File: config.mk
export PLATFORM = asap7
export DESIGN_NAME = fifo_tx_serializer
export DESIGN_NICKNAME = d
export VERILOG_FILES = /design/src/rtl/fifo_tx_serializer.sv
export SDC_FILE = /design/constraint.sdc
export NUM_CORES = 1
export LEC_CHECK = 0
export CORE_MARGIN = 1.2
export CORE_UTILIZATION = 60
export CORNER = WC
export DETAILED_ROUTE_END_ITERATION = 7
export DONT_BUFFER_PORTS = 1
export GPL_ROUTABILITY_DRIVEN = 0
export PLACE_DENSITY = 0.89
export SETUP_SLACK_MARGIN = 40.0
export SLEW_MARGIN = 0
export SYNTH_ARGS = -nofsm -noshare
export SYNTH_HDL_FRONTEND = slang
export SYNTH_SLANG_ARGS = --single-unit
File: constraint.sdc
# times in ps, capacitances in fF
create_clock -name clk -period 500 [get_ports clk]
set_input_delay 100 -clock clk [delete_from_list [all_inputs] [get_ports clk]]
set_output_delay 100 -clock clk [all_outputs]
set_load 10 [all_outputs]
File: src/rtl/fifo_tx_serializer.sv
// ============================================================================
// Module   : fifo_tx_serializer
// Brief    : Pops words from a show-ahead FIFO and sends each one as an async
//            serial frame: start, data LSB-first, optional even parity, stop.
// Revision : 1.0  initial release
// ============================================================================
`default_nettype none

module fifo_tx_serializer #(
    parameter int DATA_WIDTH   = 4,
    parameter int CLKS_PER_BIT = 4,
    parameter int PARITY_EN    = 1
) (
    input  logic                  clk,
    input  logic                  rstN,
    input  logic                  tx_enable,
    input  logic                  fifo_empty,
    input  logic [DATA_WIDTH-1:0] fifo_rd_data,
    output logic                  fifo_rd_en,
    output logic                  tx_serial,
    output logic                  busy,
    output logic                  frame_done
);

    localparam int BAUD_W = (CLKS_PER_BIT > 1) ? $clog2(CLKS_PER_BIT) : 1;
    localparam int BIT_W  = (DATA_WIDTH > 1) ? $clog2(DATA_WIDTH) : 1;
    localparam logic [BAUD_W-1:0] C_BAUD_LAST = BAUD_W'(CLKS_PER_BIT - 1);
    localparam logic [BIT_W-1:0]  C_BIT_LAST  = BIT_W'(DATA_WIDTH - 1);

    typedef enum logic [2:0] {
        IDLE   = 3'd0,
        START  = 3'd1,
        DATA   = 3'd2,
        PARITY = 3'd3,
        STOP   = 3'd4
    } state_t;

    state_t                r_state;
    state_t                w_state_nxt;
    logic [BAUD_W-1:0]     r_baud;
    logic [BIT_W-1:0]      r_bit;
    logic [DATA_WIDTH-1:0] r_shift;
    logic [DATA_WIDTH-1:0] w_shift_nxt;
    logic                  r_parity;
    logic                  r_tx;
    logic                  w_tx_nxt;
    logic                  w_bit_end;

    assign w_bit_end  = (r_baud == C_BAUD_LAST);
    // Gated by rstN so the FIFO is never drained while the serializer is held in reset.
    assign fifo_rd_en = rstN && (r_state == IDLE) && tx_enable && !fifo_empty;
    assign busy       = (r_state != IDLE);
    assign frame_done = (r_state == STOP) && w_bit_end;
    assign tx_serial  = r_tx;

    always_comb begin
        w_state_nxt = r_state;
        w_shift_nxt = r_shift;
        case (r_state)
            IDLE: begin
                if (fifo_rd_en) begin
                    w_state_nxt = START;
                    w_shift_nxt = fifo_rd_data;
                end
            end
            START: begin
                if (w_bit_end) w_state_nxt = DATA;
            end
            DATA: begin
                if (w_bit_end) begin
                    w_shift_nxt = r_shift >> 1;
                    if (r_bit == C_BIT_LAST) w_state_nxt = (PARITY_EN != 0) ? PARITY : STOP;
                end
            end
            PARITY: begin
                if (w_bit_end) w_state_nxt = STOP;
            end
            STOP: begin
                if (w_bit_end) w_state_nxt = IDLE;
            end
            default: w_state_nxt = IDLE;
        endcase

        // Line value is computed for the state being entered so the flop output lines up with it.
        case (w_state_nxt)
            START:   w_tx_nxt = 1'b0;
            DATA:    w_tx_nxt = w_shift_nxt[0];
            PARITY:  w_tx_nxt = r_parity;
            default: w_tx_nxt = 1'b1;
        endcase
    end

    always_ff @(posedge clk) begin
        if (!rstN) begin
            r_state  <= IDLE;
            r_baud   <= '0;
            r_bit    <= '0;
            r_shift  <= '0;
            r_parity <= 1'b0;
            r_tx     <= 1'b1;
        end else begin
            r_state <= w_state_nxt;
            r_shift <= w_shift_nxt;
            r_tx    <= w_tx_nxt;
            if (r_state == IDLE) begin
                r_baud <= '0;
                r_bit  <= '0;
                if (fifo_rd_en) r_parity <= ^fifo_rd_data;
            end else if (w_bit_end) begin
                r_baud <= '0;
                if (r_state == DATA) r_bit <= (r_bit == C_BIT_LAST) ? '0 : r_bit + 1'b1;
            end else begin
                r_baud <= r_baud + 1'b1;
            end
        end
    end

endmodule

`default_nettype wire
== Yosys cells after proc, flatten, opt, wreduce, memory -nomap -nowiden ==
Index checks and enable logic that the tools add are counted.
W data, S select, Z words.

* Equal/unequal tests: 11
* Bitwise gates (word level): 1
* Reductions and logical operators: 14
* Multiplexer cells: 12
* Add/sub/neg operators: 2

{| class="wikitable"
|+ Operators with widths
! operator !! number
|-
| $mux W3 || 6
|-
| $pmux W3 S5 || 1
|-
| $eq A3 B2 Y1 const B || 4
|-
| $mux W4 || 2
|-
| $pmux W4 S2 || 1
|-
| $eq A3 B1 Y1 const B || 2
|-
| $add A2 B1 Y2 const B || 2
|-
| $eq A2 B2 Y1 const B || 2
|-
| $logic_and A1 B1 Y1 || 4
|-
| $ne A2 B2 Y1 const B || 2
|-
| $reduce_and A2 Y1 || 2
|-
| $reduce_xor A4 Y1 || 1
|-
| $eq A3 B3 Y1 const B || 1
|-
| $logic_not A3 Y1 || 1
|-
| $pmux W1 S3 || 1
|-
| $reduce_and A3 Y1 || 1
|-
| $reduce_bool A3 Y1 || 1
|-
| $reduce_or A3 Y1 || 1
|-
| $mux W2 || 1
|-
| $reduce_bool A2 Y1 || 1
|-
| $reduce_or A2 Y1 || 1
|-
| $logic_not A1 Y1 || 1
|-
| $not A1 Y1 || 1
|}

* Register bits: 13
* Input bits: 8
* Logic and storage cells: 47

== Longest topological paths before layout ==
* Depth in word-level cells: 8
* Gate-level depth with buffers: 8

== Worst setup path before layout ==
No wires, ideal clock.

* Path type: in2reg
* From: in rstN
* To: reg r_tx, in the netlist tx_serial
* Path buffers: 3
* Stages on the path: 8
* Arrival time: 419.1 ps
* Library setup time: 7.9 ps
* Path slack: 72.9 ps
* Data required time: 492.1 ps
* Path through: BUFx6f AND4x1 AND3x1 BUFx6f AOI211x1 OR3x1 OA211x2 BUFx6f

* Longest elaborated chain between the ends: 7

{| class="wikitable"
|+ Ends and longest elaborated chain
! what !! line !! source
|-
| start: declaration || 15 || <nowiki>input logic rstN,</nowiki>
|-
| $logic_and A1 B1 Y1 (*) (3 in a row) || 51 || <nowiki>assign fifo_rd_en = rstN && (r_state == IDLE) && tx_enable && !fifo_empty;</nowiki>
|-
| named net fifo_rd_en || 19 || <nowiki>output logic fifo_rd_en,</nowiki>
|-
| $mux W3 || 61 || <nowiki>if (fifo_rd_en) begin</nowiki>
|-
| $pmux W3 S5 || 59 || <nowiki>case (r_state)</nowiki>
|-
| $eq A3 B2 Y1 / $eq A3 B1 Y1 (equally long branches) || 85 || <nowiki>case (w_state_nxt)</nowiki>
|-
| $pmux W1 S3 (*) || 85 ||
|-
| end signal: assignment || 104 || <nowiki>r_tx <= w_tx_nxt;</nowiki>
|-
| end: declaration || 45 || <nowiki>logic r_tx;</nowiki>
|}

Mark *: on every way through the listed nets, which the timed path passes. The rest lies on a longest branch. The select of a mux whose other input is x is not followed.
A chain may end at the register's enable or synchronous reset.

== Final worst setup path ==
* From: reg r_state[1]
* To: out fifo_rd_en

* Longest elaborated chain between the ends: 4

{| class="wikitable"
|+ Ends and longest elaborated chain
! what !! line !! source
|-
| start: declaration || 38 || <nowiki>state_t r_state;</nowiki>
|-
| start signal: assignment || 102 || <nowiki>r_state <= w_state_nxt;</nowiki>
|-
| $logic_not A3 Y1 || 51 ||
|-
| $logic_and A1 B1 Y1 (3 in a row) || 51 ||
|-
| end: declaration || 19 ||
|}

No other way between the ends.

==> qor.yml <==
seqPwrFrac: 0.559
worst_slack_ps: 54.70
wl_um: 152
final_cell_mix: "INVx1, DFFHQNx1, AND2x2"
crit_path_start: "r_state[1]$_SDFF_PN0_"
internal_power_mw: 0.03389
r2r_start: "r_baud[0]$_SDFF_PP0_"
vias: 622
hold_viol_final: 0
final_nets: 89
synth.net_count: 86
p_sw_frac: 0.2486
synth-seq-area-share: 0.3709
ir_worst_vdd_v: 0.001220
overflow: 0
regToRegEndpoint: "tx_serial$_SDFF_PN1_"
p_leak_nw: 132.9
startpoint_type: "flip-flop"
drv_slew: 0
antenna_cells: 0
reg2regPathDepth: 5
route.detailed.drc: 0
syn-cell-area_um2: 10.22
power.switching_mw: 0.01125
fin_crit_sh: 0.8906
yosysTopAreaCell: "DFFHQNx1"
avgRoutedWirePerCell_um: 1.407
dr.pass1.iters: 2
crit_fanout: 6
postSynthAreaPerCell_um2: 0.1310
crit_required_ps: 400
cts_buffer_depth: 2
clk_pin_slew_worst_paths_ps: 38
hold_class: "in -> reg"
ctsHtreeMaxLevel: 1
drv_cap: 0
hold-worst-slack_ps: 32.67
max_freq_mhz: 2246
initial_utilization: 0.6676
numCtsBuffers: 3
io_buffers: 0
final_common_cell: "INVx1"
p_comb_frac: 0.128
power.density_nw_per_um2: 4140
fin_tns_setup_ps: 0
die_x_um: 6.527
crit_arrival_ps: 345
yosysUniqueCellTypes: 25
finalSetupViolCount: 0
rsz0062_at_grt: "false"
synth_seq_cells: 13
grt_pass1_vias: 640
cts.sinks: 13
io_pins: 12
root_buffer: "BUFx2"
grtUsageTotal: 0.05122
first_iter_violations: 4
ant_nets: 0
synth_cells: 78
grt_max_degree: 9
design.die.area_um2: 42.60
ys_warn_count: 1
rrSetupSlack_ps: 100
dpl_worst_slack_ps: 99.85
hold_buffers: 0
status: "finished, final reports clean"
synth_top_area_frac: 0.3709
vias_per_cell: 5.759
period_needed_ps: 445.3
rows: 14
grt_pass1_wl_um: 266
yosys-top-cells-area: "DFFHQNx1, XNOR2x2, AND2x2, INVx1, BUFx6f"
syn_to_final_growth_pct: 6.986
drive_gt1_frac: 0.3250
fin_skew_ps: 4.784
slew_headroom: 0.5165
crit_end: "fifo_rd_en"
clock_latency_ps: 62
dpl.hpwl_um: 121.1
die_y_um: 6.527
cts_tree: "built"
crit_type: "reg -> out"
synth_async_sr_flop_share: 0
worst_pin_slew_ps: 154.7
synth-main-ff-cell: "DFFHQNx1"
core_um2: 15.31
pwr-share-clk: 0.313
setup.worst_path.end_class: "primary output"
cts_setup_buffers: 0
## critical path, cell delays in order, from the launching register on
cell and delay [ps]:
DFFHQNx1 100, AND4x1 52, AND3x1 68, BUFx4f 59
## power groups by stage
stage	sequential, mW	clock, mW	combinational [mW]
finish	0.0253	0.0141	0.00581
global route	0.0253	0.0150	0.00609
CTS	0.0253	0.0140	0.00579
detailed placement	0.0263	0	0.00573
global placement	0.0263	0	0.00566
floorplan	0.0262	0	0.00643
## cells in the mapped netlist, types with 3 or more instances
cell,count
AND2x2,8
INVx1,14
BUFx6f,4
OR3x1,3
XNOR2x2,5
AO22x1,4
NOR2x1,4
DFFHQNx1,13
AND4x1,3
## metrics by stage
| step | area, um^2 | cells | power (mW) | util |
|---|---|---|---|---|
| floorplan | 10.22 | 78 | 0.03267 | - |
| global placement | 10.60 | 104 | 0.03193 | 0.6924 |
| detailed placement | 10.60 | 104 | 0.03202 | 0.6924 |
| CTS | 10.91 | 108 | 0.04516 | 0.7124 |
| global route | 10.94 | 108 | 0.04647 | 0.7143 |
| finish | 10.94 | 108 | 0.04527 | 0.7143 |
## cell type report
class	instances	area, um^2
Timing Repair Buffer	3	0.2624
Clock buffer	4	0.2916
Tap cell	28	0.8165
Multi-Input combinational cell	45	5.103
Fill cell	86	4.374
Inverter	15	0.6707
Sequential cell	13	3.791
## routing by layer
| metal | GRT usage | part of all wire | vias up | routed length (um) |
|---|---|---|---|---|
| M1 | - | - | 255 | - |
| M2 | 0.08930 | 0.35 | 315 | 53 |
| M3 | 0.1034 | 0.48 | 37 | 73 |
| M4 | 0.02198 | 0.066 | 15 | 10 |
| M5 | 0.03692 | 0.099 | 0 | 15 |
| M6 | 0 | 0 | 0 | 0 |
| M7 | 0 | 0 | - | 0 |
## worst min path at each step
stage / from / to / cells after the start
after detailed placement: rstN / r_shift[2]$_SDFFE_PN0P_ / 1
after CTS: rstN / r_shift[2]$_SDFFE_PN0P_ / 1
after floorplan: r_baud[0]$_SDFF_PP0_ / r_baud[0]$_SDFF_PP0_ / 1
after global routing: rstN / r_shift[1]$_SDFFE_PN0P_ / 1
final: rstN / r_shift[2]$_SDFFE_PN0P_ / 1
after global placement: rstN / r_shift[1]$_SDFFE_PN0P_ / 1
## repair_timing
action / in CTS / in global routing
gates resized for setup: 1 / 1
cloned: 0 / 0
endpoints found under the setup margin: 1 / 1
## flip-flops by register name (all words and copies together) (netlist names)
register   cells
r_baud         2
r_bit          2
r_parity       1
r_shift        4
r_state        3
tx_serial      1
## kinds of logic (layout without fill, tap and decap cells)
logic type,count (synthesis),in the layout,synth area share
AO/OA/AOI/OAI,11,11,0.1312
flip-flops,13,13,0.3709
buffers and inverters,20,22,0.1298
XOR/XNOR,7,7,0.1113
AND/OR/NAND/NOR,27,27,0.2568
Note: power is estimated with default switching activity, not from simulation.
